--- config.mk ---
export PLATFORM = asap7
export DESIGN_NAME = pulse_gen
export DESIGN_NICKNAME = d
export VERILOG_FILES = /design/src/rtl/pulse_gen.sv
export SDC_FILE = /design/constraint.sdc
export NUM_CORES = 1
export LEC_CHECK = 0
export BUFFER_PORTS_ARGS = -buffer_cell BUFx2_ASAP7_75t_R
export CAP_MARGIN = 20
export CORE_ASPECT_RATIO = 1.1
export CORE_UTILIZATION = 45
export CORNER = WC
export DETAILED_ROUTE_END_ITERATION = 8
export PLACE_DENSITY = 0.69
export SYNTH_ARGS = -nofsm -noshare
export SYNTH_HDL_FRONTEND = slang
export SYNTH_SLANG_ARGS = --single-unit
export TNS_END_PERCENT = 10
--- constraint.sdc ---
# times in ps, capacitances in fF
create_clock -name clock -period 550 [get_ports clock]
set_clock_uncertainty 5 [all_clocks]
set_input_delay 27.5 -clock clock [delete_from_list [all_inputs] [get_ports clock]]
set_output_delay 27.5 -clock clock [all_outputs]
set_load 0.5 [all_outputs]
--- src/rtl/pulse_gen.sv ---
// pulse_gen: programmable one-shot / burst / continuous pulse generator.
// High and low phase lengths are counted in clock cycles. Sequences are
// controlled with start/stop, and progress is reported on busy/done.
// Optional feature: define PULSE_GEN_COUNT_EN to add the pulse_count output,
// a saturating count of signal rising edges since the last start or reset.
module pulse_gen #(
  parameter int CNT_W   = 8,
  parameter int BURST_W = 4
) (
  input  logic               clock,
  input  logic               reset,
  input  logic               start,
  input  logic               stop,
  input  logic [1:0]         mode,
  input  logic [CNT_W-1:0]   high_len,
  input  logic [CNT_W-1:0]   low_len,
  input  logic [BURST_W-1:0] burst_len,
`ifdef PULSE_GEN_COUNT_EN
  output logic [BURST_W+CNT_W-1:0] pulse_count,
`endif
  output logic               signal,
  output logic               busy,
  output logic               done
);

  typedef enum logic [1:0] {IDLE, HIGH, LOW} state_t;

  localparam logic [1:0] M_BURST = 2'b01;
  localparam logic [1:0] M_CONT  = 2'b10;

  state_t             state, state_n;
  logic [CNT_W-1:0]   cnt, cnt_n;       // cycles spent in the current phase
  logic [BURST_W-1:0] pcnt, pcnt_n;     // pulses started in this sequence
  logic [1:0]         mode_q, mode_n;
  logic [CNT_W-1:0]   h_q, h_n, l_q, l_n;
  logic [BURST_W-1:0] b_q, b_n;
  logic               done_n;

  // Next-state and latched-config logic; outputs are registered from state_n
  // so signal/busy change on the same edge that changes the phase.
  always_comb begin
    state_n = state;
    cnt_n   = cnt;
    pcnt_n  = pcnt;
    mode_n  = mode_q;
    h_n     = h_q;
    l_n     = l_q;
    b_n     = b_q;
    done_n  = 1'b0;
    case (state)
      IDLE: begin
        // stop beats start when both are present in IDLE
        if (start && !stop) begin
          mode_n  = mode;
          h_n     = (high_len  == '0) ? CNT_W'(1)   : high_len;
          l_n     = (low_len   == '0) ? CNT_W'(1)   : low_len;
          b_n     = (burst_len == '0) ? BURST_W'(1) : burst_len;
          state_n = HIGH;
          cnt_n   = CNT_W'(1);
          pcnt_n  = BURST_W'(1);
        end
      end
      HIGH: begin
        if (stop) begin
          state_n = IDLE;
          cnt_n   = '0;
          pcnt_n  = '0;
          done_n  = 1'b1;
        end else if (cnt == h_q) begin
          if ((mode_q == M_CONT) || ((mode_q == M_BURST) && (pcnt != b_q))) begin
            state_n = LOW;
            cnt_n   = CNT_W'(1);
          end else begin
            // last pulse ends here: no trailing low phase
            state_n = IDLE;
            cnt_n   = '0;
            pcnt_n  = '0;
            done_n  = 1'b1;
          end
        end else begin
          cnt_n = cnt + CNT_W'(1);
        end
      end
      LOW: begin
        if (stop) begin
          state_n = IDLE;
          cnt_n   = '0;
          pcnt_n  = '0;
          done_n  = 1'b1;
        end else if (cnt == l_q) begin
          state_n = HIGH;
          cnt_n   = CNT_W'(1);
          pcnt_n  = pcnt + BURST_W'(1);  // wraps harmlessly in continuous mode
        end else begin
          cnt_n = cnt + CNT_W'(1);
        end
      end
      default: begin
        state_n = IDLE;
        cnt_n   = '0;
        pcnt_n  = '0;
      end
    endcase
  end

  // State, counters, latched config and registered outputs.
  always_ff @(posedge clock) begin
    if (reset) begin
      state  <= IDLE;
      cnt    <= '0;
      pcnt   <= '0;
      mode_q <= '0;
      h_q    <= '0;
      l_q    <= '0;
      b_q    <= '0;
      signal <= 1'b0;
      busy   <= 1'b0;
      done   <= 1'b0;
    end else begin
      state  <= state_n;
      cnt    <= cnt_n;
      pcnt   <= pcnt_n;
      mode_q <= mode_n;
      h_q    <= h_n;
      l_q    <= l_n;
      b_q    <= b_n;
      signal <= (state_n == HIGH);
      busy   <= (state_n != IDLE);
      done   <= done_n;
    end
  end

`ifdef PULSE_GEN_COUNT_EN
  logic sig_d;
  logic accept;

  assign accept = (state == IDLE) && start && !stop;

  // Rising edges of the registered signal are seen one cycle late, so the
  // clear on the accepting edge does not swallow the first pulse.
  always_ff @(posedge clock) begin
    if (reset) begin
      sig_d       <= 1'b0;
      pulse_count <= '0;
    end else begin
      sig_d <= signal;
      if (accept)
        pulse_count <= '0;
      else if (signal && !sig_d && (pulse_count != '1))
        pulse_count <= pulse_count + 1'b1;
    end
  end
`endif

endmodule
# == Word level (Yosys, flattened, before mapping) ==
# Index checks and enable logic that the tools add are counted.
# op_classes
n_addsub,2
eq_ne,12
reduce_logical,11
mux,29
# op_table
cell,n
2-to-1 mux 8 bit,7
2-to-1 mux 4 bit,7
case mux 8 bit (3 select lines),1
equality test 8 bit,2
zero test 8 bit,2
2-to-1 mux 2 bit,6
case mux 4 bit (3 select lines),1
"inequality test 3 bit, second input constant",3
"adder 8 x 1 -> 8 bit, second input constant",1
"equality test 2 x 1 -> 1 bit, second input constant",3
case mux 2 bit (3 select lines),1
2-to-1 mux 1 bit,5
"adder 4 x 1 -> 4 bit, second input constant",1
"equality test 2 bit, second input constant",2
zero test 4 bit,1
inequality test 4 bit,1
AND reduction 4 bit,1
logical AND 1 bit,2
zero test 2 bit,1
"inequality test 2 bit, second input constant",1
case mux 1 bit (2 select lines),1
AND reduction 2 bit,1
nonzero test 2 bit,1
zero test 1 bit,1
logical OR 1 bit,1
# word_totals
register_bits,39
word_cells,64
input_bits,26
out_inout_bits,3

# == Logic depth before layout (Yosys ltp) ==
# Gate-level depths: netlist of the first run.
# logic_depth
word_depth,8
mapped_depth,9
mapped_depth_nobuf,6

# == Worst setup path before layout of the first run ==
# OpenSTA, ideal clock, no wires.
# synth_timing
path_kind,register to register
start,register state[0]
end,register cnt[7]
synth_period_minus_slack_ps,454.4
t_arrival_ps,421.0
required_ps,516.7
path_stages_with_launch,8
slack_ps,95.6
cell_sequence,DFFHQNx1 BUFx6f NAND2x1 AOI21x1 OR5x2 OR4x1 XOR2x2 AND2x2
# synth_via
elab_chain_len,2
elab_cells_between_ends,5
cone_classes,eq/ne (3); mux (1); reduce/logical (1)
# synth_lines
element,line,text
"start, declared",31,"state_t state, state_n;"
"start signal, assigned",120,state <= state_n;
"equality test 2 bit, or another cell as far along",50,case (state)
case mux 8 bit (3 select lines) or inequality test 2 bit (tied branches),-,
"end signal, assigned",121,cnt <= cnt_n;
"end, declared",32,"logic [CNT_W-1:0] cnt, cnt_n;"
# Parallel ways exist; a longest one is shown, timed or not.
# A chain may end at the register's enable or synchronous reset.

# == Worst setup path after layout of the first run ==
# layout_timing
start,register cnt[4]
end,register pcnt[2]
# layout_via
elab_chain_len,3
elab_cells_between_ends,5
cone_classes,eq/ne (4); reduce/logical (1)
# layout_lines
element,line,text
equality test 8 bit (on tied branches),"90, 69",
inequality test 3 bit (no source line),-,
AND reduction 4 bit (no source line) (*),-,
"end signal, assigned",122,pcnt <= pcnt_n;
"end, declared",33,"logic [BURST_W-1:0] pcnt, pcnt_n;"
# Mark *: on every way between the ends. The rest lies on a longest branch, timed or not.

==> results.yml, run 1 <==
routing:
  finalWirelength_um: 510
  drtPass1Iterations: 4
  wl_m4_um: 35
  wl_m3_um: 227
  drt-m2-wl_um: 229
  drc: 0
  viasPerCell: 6.30
  routed-via-count: 2061
  wire_per_inst_um: 1.56
  antenna_left: 0
  drtIter0Drc: 27
power_and_ir_drop:
  vdd_ir_drop_max_mv: 1.08
  p_sw_frac: 0.261
  intPower_uw: 105
  pwr-share-comb: 0.207
  power_frac_seq: 0.503
  power_switching_uw: 37.3
  pwr-share-clk: 0.290
  p_per_area_nw_per_um2: 4090
  leakage_nw: 407
cts:
  cts_resized: 0
  clk_latency_ps: 81
  clock_path_buffers: 2
  cts_setup_buffers: 0
  cts_sinks: 38
  htreeDepth: 2
  cts_tree: "built"
  numCtsBuffers: 5
  hold_buffers: 24
  clkTransAtPathRegs_ps: 58
  cts_root_buffer: "BUFx2"
finish:
  multiInputGateArea_um2: 16.3
  fillerInstances: 320
  seq_area_um2: 11.1
  fin_util: 0.529
  n_antenna_cell: 0
  drive_above_1_share: 0.483
  area.growth.synth_to_final_pct: 12.7
  nets: 290
yosys:
  synth_warnings: 1
  yosys-top-cells-count: "DFFHQNx1, NAND2x1, BUFx2"
  synth.most_common_cell: "DFFHQNx1"
  synth-main-ff-cell: "DFFHQNx1"
  synth_cell_types: 33
  synth_nets: 262
  syn_area_um2: 31.0
  yosysTopAreaCell: "DFFHQNx1"
  synth_top_area_frac: 0.358
  synthTopCellsByArea: "DFFHQNx1, XNOR2x2, NAND2x1, OA211x2, BUFx2"
  ys_seq_area_frac: 0.358
  avgSynthCellArea_um2: 0.131
  synth-seq-cells: 38
  synthArstFlopShare: 0
  syn_inst: 236
floorplan:
  die_width_um: 9.91
  initial_core_util: 0.470
  rows: 31
  die_height_um: 10.7
  die_area_um2: 106
  io-pin-count: 29
  core_um2: 66.0
global_routing:
  grt_pass1_wl_um: 846
  first_global_vias: 1914
  grtUsageTotal: 0.0627
  overflow: 0
  grt_max_degree: 47
timing:
  max_slew_margin: 0.202
  post-route-min-period_ps: 494
  fin_crit_sh: 0.898
  tightestPinTransition_ps: 255
  setup_viol: 0
  rsz0062_at_grt: "no"
  fin_tns_setup_ps: 0
  hold_viol: 0
  drv_slew: 0
  clock.fmax_mhz: 2020
min_path:
  hp-class: "in2reg"
placement:
  dp_hpwl_um: 363
  io_buffers: 28
  gp_congestion: 0.539
setup_path:
  cp_max_fo: 7
  end_kind: "register"
  cp.required_ps: 604
  critPathKind: "reg2reg"
  start_kind: "register"
  critPathArrivalTime_ps: 548
status:
  outcome: "complete, no violations"
run:
  maxCapViolCount: 0
-- power groups by stage --
stage	Sequential [mW]	Combinational [mW]	Clock, mW
after CTS	0.0719	0.0297	0.0419
after detailed placement	0.0746	0.0273	0
after global routing	0.0722	0.0311	0.0436
final	0.0719	0.0297	0.0414
after floorplan	0.0739	0.0263	0
after global placement	0.0747	0.0273	0
-- worst paths after layout --
path              slack (ps)                 from  depth (start not counted)                    to
setup / recovery          56  cnt[4]$_SDFFE_PP0P_                          6  pcnt[2]$_SDFFE_PP0P_
hold / removal             9           low_len[7]                          3   l_q[7]$_SDFFE_PP0P_
setup reg to reg          56  cnt[4]$_SDFFE_PP0P_                          6  pcnt[2]$_SDFFE_PP0P_
hold reg to reg           96  b_q[0]$_SDFFE_PP0P_                          2   b_q[0]$_SDFFE_PP0P_
-- state kept, by name (all words and copies together), names as in the netlist --
name	flops
cnt	8
h_q	8
l_q	8
b_q	4
pcnt	4
mode_q	2
state	2
busy	1
done	1
-- area by class of cell --
| class | count | share of cell area |
|---|---|---|
| Multi-Input combinational cell | 148 | 0.466 |
| Tap cell | 62 | 0.0518 |
| Clock inverter | 1 | 0.00209 |
| Timing Repair Buffer | 55 | 0.118 |
| Inverter | 16 | 0.0230 |
| Sequential cell | 38 | 0.317 |
| Clock buffer | 7 | 0.0221 |
-- stage by stage --
stage          cells  area, µm²  setup WS, ps  power (mW)  hold slack [ps]
6_report         327       34.9          56.0       0.143             8.89
5_1_grt          327       34.9          42.5       0.147             2.30
4_1_cts          327       34.9          56.5       0.143             7.04
3_5_place_dp     295       32.3          63.3       0.102             63.6
3_3_place_gp     295       32.3          70.1       0.102             66.0
2_1_floorplan    236       31.0          95.6       0.100             54.4
-- cells in the final DEF (no fill, tap or decap) --
master and count:
NAND2x1 31, OR5x2 3, AO21x1 4, AND3x1 12, NOR3x1 1, NOR2x1 6
BUFx6f 1, AO221x1 2, AOI22x1 1, AND4x1 2, BUFx2 58, AND2x2 7
INVx8 1, INVx1 15, AO21x2 2, OAI21x1 3, OR4x1 5, OA21x2 5
XOR2x2 1, AOI21x1 4, AND5x1 1, OR3x1 7, OR2x2 2, AND4x2 5
XNOR2x2 18, BUFx10 2, BUFx5 1, INVx3 1, OA211x2 20, AO32x1 2
DFFHQNx1 38, AO221x2 1, XNOR2x1 2, NAND3x1 1
-- kinds of logic after synthesis --
logic type                Yosys count  synth area share
buffers and inverters              50             0.118
and+or+nand+nor                    83             0.252
AOI/OAI and AO/OA                  44             0.163
DFF                                38             0.358
xor gates and xnor gates           21             0.110
-- worst max-delay path: stages (launching register included) --
cell and delay (ps):
DFFHQNx1 118, XNOR2x2 56, AND4x2 58, AO21x2 41, AND4x1 89, AND5x1 73, OA21x2 32
-- per-layer routing --
| metal | up-vias | GRT usage | share of wire |
|---|---|---|---|
| M7 | - | 0 | 0 |
| M6 | 0 | 0 | 0 |
| M5 | 0 | 0.0248 | 0.035 |
| M4 | 19 | 0.0215 | 0.069 |
| M3 | 80 | 0.114 | 0.45 |
| M2 | 1120 | 0.148 | 0.45 |
| M1 | 842 | - | - |
(Power assumes the default switching activity.)
==> inputs of run 2 (changes only) <==
--- a/config.mk
+++ b/config.mk
@@ -8,3 +8,2 @@
 export BUFFER_PORTS_ARGS = -buffer_cell BUFx2_ASAP7_75t_R
-export CAP_MARGIN = 20
 export CORE_ASPECT_RATIO = 1.1
==> constraint.sdc (replaced) <==
# times in ps, capacitances in fF
create_clock -name clock -period 550 [get_ports clock]
set_clock_uncertainty 5 [all_clocks]
set_input_delay 55 -clock clock [delete_from_list [all_inputs] [get_ports clock]]
set_output_delay 55 -clock clock [all_outputs]
set_load 0.5 [all_outputs]
==> results.yml, run 2 (synthesis results as in run 1) <==
floorplan:
  die_height_um: 10.7
  rows: 31
  die_width_um: 9.91
  die_area_um2: 106
  initial_core_util: 0.470
  core_um2: 66.0
  io-pin-count: 29
cts:
  cts_tree: "built"
  cts_resized: 0
  clkTransAtPathRegs_ps: 58
  hold_buffers: 1
  clock_path_buffers: 2
  cts_sinks: 38
  numCtsBuffers: 5
  clk_latency_ps: 81
  htreeDepth: 2
  cts_setup_buffers: 0
  cts_root_buffer: "BUFx2"
setup_path:
  critPathKind: "reg2reg"
  cp_slowest_stage_delay_ps: 118
  slowest_stage: "DFFHQNx1"
  crit_path_cell_trace: "XNOR2x2 -> AND4x2 -> AO21x2 -> AND4x1 -> AND5x1 -> OA21x2"
  rrSetupSlack_ps: 55
  start_kind: "register"
  r2r_cells: 6
  critPathArrivalTime_ps: 549
  end_kind: "register"
  path_buf_inv: 0
  r2r-end: "pcnt[2]$_SDFFE_PP0P_"
  r2r-start: "cnt[4]$_SDFFE_PP0P_"
  cp.required_ps: 604
  cp_max_fo: 7
  cp_top_family: "simple AND/OR/NAND/NOR gates"
finish:
  largestRegisters: "cnt: 8 flops, h_q: 8 flops, l_q: 8 flops"
  n_antenna_cell: 0
  area.growth.synth_to_final_pct: 7.29
  fillerInstances: 326
  nets: 267
  final_common_cell: "DFFHQNx1"
  final_cell_mix: "DFFHQNx1, BUFx2, NAND2x1, OA211x2, XNOR2x2"
  stdcell_area_um2: 33.2
  drive_above_1_share: 0.434
routing:
  wire_per_inst_um: 1.61
  drc: 0
  drtPass1Iterations: 3
  viasPerCell: 6.41
  finalWirelength_um: 490
  routed-via-count: 1949
  drtIter0Drc: 34
  antenna_left: 0
min_path:
  whs_endpoint: "h_q[4]$_SDFFE_PP0P_"
  hp-class: "in2reg"
  min_from: "high_len[4]"
  holdPathStages: 2
placement:
  gp_congestion: 0.539
  dp_hpwl_um: 363
  io_buffers: 28
  post_dp_cell_area_um2: 32.3
global_routing:
  first_global_vias: 1791
  overflow: 0
  grt_pass1_wl_um: 811
  grtUsageTotal: 0.0605
  grt_max_degree: 47
power_and_ir_drop:
  vdd_ir_drop_max_mv: 1.12
  leakage_nw: 385
  p_per_area_nw_per_um2: 4230
timing:
  clock.fmax_mhz: 2020
  drv_slew: 0
  max_slew_margin: 0.198
  tightestPinTransition_ps: 256
  fin_tns_setup_ps: 0
  rsz0062_at_grt: "no"
  post-route-min-period_ps: 495
  fin_crit_sh: 0.899
  hold_viol: 0
  setup_viol: 0
status:
  outcome: "complete, no violations"
run:
  maxCapViolCount: 0
[run 2: cell count changes in the layout (fill, tap and decap cells not counted), sizes merged]
cell	previous run	this run
BUF	62	39
[run 2: metrics by stage]
stage,hold WS [ps],instances,total power [mW],setup WS [ps],util
4_1_cts,8.57,304,0.141,56.5,0.504
3_5_place_dp,91.1,295,0.102,63.3,0.490
3_3_place_gp,93.5,295,0.102,70.1,0.490
2_1_floorplan,81.9,236,0.100,95.6,-
5_1_grt,2.36,304,0.145,41.8,0.504
6_report,10.8,304,0.141,55.4,0.504
[run 2: routing by layer]
| layer | share of wire | GRT usage | wire [µm] |
|---|---|---|---|
| M7 | 0 | 0 | 0 |
| M6 | 0 | 0 | 0 |
| M5 | 0.035 | 0.0240 | 17 |
| M4 | 0.071 | 0.0230 | 35 |
| M3 | 0.43 | 0.105 | 212 |
| M2 | 0.46 | 0.146 | 225 |
[run 2: worst register-to-register path: stages, from the launching register on]
cell and delay [ps]:
DFFHQNx1 118, XNOR2x2 56, AND4x2 58, AO21x2 41
AND4x1 89, AND5x1 73, OA21x2 33
[run 2: worst max path at each step]
stage                             start                    to  depth (start not counted)
floorplan           state[0]$_SDFF_PP0_   cnt[7]$_SDFFE_PP0P_                          7
global placement    cnt[4]$_SDFFE_PP0P_  pcnt[2]$_SDFFE_PP0P_                          6
detailed placement  state[0]$_SDFF_PP0_  pcnt[2]$_SDFFE_PP0P_                          7
CTS                 cnt[4]$_SDFFE_PP0P_  pcnt[2]$_SDFFE_PP0P_                          6
global route        cnt[4]$_SDFFE_PP0P_  pcnt[2]$_SDFFE_PP0P_                          6
finish              cnt[4]$_SDFFE_PP0P_  pcnt[2]$_SDFFE_PP0P_                          6
[run 2: final cells by class]
cell class                 instances  area [µm²]  area share
clock buffer                       7       0.773      0.0232
clock inverter                     1      0.0729     0.00219
inverter                          16       0.802      0.0241
multi-input combinational        148        16.3       0.489
sequential                        38        11.1       0.333
tap                               62        1.81      0.0544
timing repair buffer              32        2.45      0.0737
[run 2: report_power, final]
part	leakage, nW	switching [mW]	total, mW	internal (mW)
sequential	102	0.00332	0.0719	0.0684
clock	14.3	0.0215	0.0414	0.0198
combinational	269	0.0119	0.0275	0.0153
total	385	0.0368	0.141	0.104
==> inputs of run 3 (changes only) <==
- PLACE_DENSITY: 0.69 -> default
- PLACE_DENSITY_LB_ADDON: default -> 0.12
- clock period: 550 -> 610 ps (I/O delays scaled with it)
==> results.yml, run 3 (synthesis results as in run 1) <==
status:
  outcome: "complete, no violations"
global_routing:
  grt_max_degree: 47
  grt.busiest_layer: "M2"
  grtUsageTotal: 0.0617
  use_m4: 0.0257
  first_global_vias: 1785
  overflow: 0
  grt_pass1_wl_um: 827
  gr-usage-m2: 0.147
  use_m3: 0.109
setup_path:
  cp_max_fo: 8
  end_kind: "register"
  cp.depth: 6
  setup.worst_path.start: "cnt[0]$_SDFFE_PP0P_"
  cp_top_family: "simple AND/OR/NAND/NOR gates"
  critPathArrivalTime_ps: 571
  crit_path_cell_trace: "XNOR2x1 -> AND4x2 -> AO21x2 -> AND4x1 -> AND5x1 -> OA21x2"
  path_buf_inv: 0
  rrSetupSlack_ps: 99
  slowest_stage: "DFFHQNx1"
  cp.required_ps: 670
  r2r_cells: 6
  r2r-start: "cnt[0]$_SDFFE_PP0P_"
  cp_slowest_stage_delay_ps: 138
  r2r-end: "pcnt[2]$_SDFFE_PP0P_"
  start_kind: "register"
  critPathKind: "reg2reg"
placement:
  dp_hpwl_um: 372
  io_buffers: 28
  gp_congestion: 0.553
  pre_cts_ws_ps: 104
  post_dp_cell_area_um2: 32.2
  placed_cells: 294
timing:
  fin_crit_sh: 0.838
  tightestPinTransition_ps: 259
  timing.hold.ws_ps: 14.6
  post-route-min-period_ps: 511
  rsz0062_at_grt: "no"
  fin_ws_ps: 98.6
  setup_viol: 0
  max_slew_margin: 0.190
  drv_slew: 0
  clock.fmax_mhz: 1960
  hold_viol: 0
  fin_tns_setup_ps: 0
routing:
  drtPass1Iterations: 4
  drtIter0Drc: 34
  antenna_left: 0
  drc: 0
  viasPerCell: 6.28
  routed-via-count: 1902
  finalWirelength_um: 506
  wire_per_inst_um: 1.67
power_and_ir_drop:
  power_switching_uw: 33.4
  pwr-share-comb: 0.192
  leakage_nw: 382
  power_uw: 127
  power_frac_seq: 0.511
  p_per_area_nw_per_um2: 3830
  vdd_ir_drop_max_mv: 1.10
  p_sw_frac: 0.263
  pwr-share-clk: 0.297
  intPower_uw: 93.2
cts:
  clkTransAtPathRegs_ps: 60
  cts_root_buffer: "BUFx2"
  numCtsBuffers: 5
  clock_path_buffers: 2
  cts_sinks: 38
  cts_setup_buffers: 0
  clk_latency_ps: 82
  cts_tree: "built"
  htreeDepth: 2
finish:
  nets: 266
  fin_util: 0.502
  area.growth.synth_to_final_pct: 6.82
  final_cell_mix: "DFFHQNx1, BUFx2, NAND2x1, OA211x2, XNOR2x2"
  final_common_cell: "DFFHQNx1"
  n_antenna_cell: 0
  fillerInstances: 364
  stdcell_area_um2: 33.1
  final_cells: 303
  largestRegisters: "cnt: 8 flops, h_q: 8 flops, l_q: 8 flops"
  drive_above_1_share: 0.432
floorplan:
  rows: 31
  core_um2: 66.0
  die_height_um: 10.7
  io-pin-count: 29
  die_area_um2: 106
  die_width_um: 9.91
  initial_core_util: 0.470
min_path:
  holdPathStages: 2
  whs_endpoint: "l_q[1]$_SDFFE_PP0P_"
  min_from: "low_len[1]"
  hp-class: "in2reg"
run:
  maxCapViolCount: 0
## run 3: changes by cell type in the layout (fill, tap and decap cells not counted)
cell / before / now
BUFx6f: 1 / 0
## run 3: timing repair
item,in CTS,in global routing
hold buffers,0,1
gates resized for setup,0,0
hold endpoints to repair,0,1
## run 3: worst max-delay path by stage
stage                           endpoint
finish              pcnt[2]$_SDFFE_PP0P_
detailed placement  pcnt[2]$_SDFFE_PP0P_
global route        pcnt[2]$_SDFFE_PP0P_
global placement    pcnt[2]$_SDFFE_PP0P_
CTS                 pcnt[2]$_SDFFE_PP0P_
floorplan            cnt[7]$_SDFFE_PP0P_
## run 3: worst register-to-register path: stages (launching register included)
cell and delay [ps]:
DFFHQNx1 138, XNOR2x1 56, AND4x2 61, AO21x2 40, AND4x1 89, AND5x1 74
OA21x2 33
## run 3: per-layer routing
layer  vias to the layer above  part of all wire  wire [µm]
M4                          18             0.065         33
M5                           0             0.034         17
M1                         794                 -          -
M6                           0                 0          0
M7                           -                 0          0
M2                        1024              0.47        237
M3                          66              0.43        217
## run 3: power by group through the flow
stage / logic [mW] / registers, mW / clock network (mW)
floorplan: 0.0237 / 0.0666 / 0
global placement: 0.0242 / 0.0674 / 0
detailed placement: 0.0242 / 0.0674 / 0
CTS: 0.0243 / 0.0650 / 0.0381
global route: 0.0256 / 0.0652 / 0.0399
finish: 0.0244 / 0.0649 / 0.0377
## run 3: area by class of cell
class,count,area [µm²],share of cell area
tap,62,1.81,0.0546
timing repair buffer,31,2.30,0.0696
clock inverter,1,0.0729,0.00220
inverter,16,0.802,0.0242
clock buffer,7,0.773,0.0233
multi-input combinational,148,16.3,0.491
sequential,38,11.1,0.335
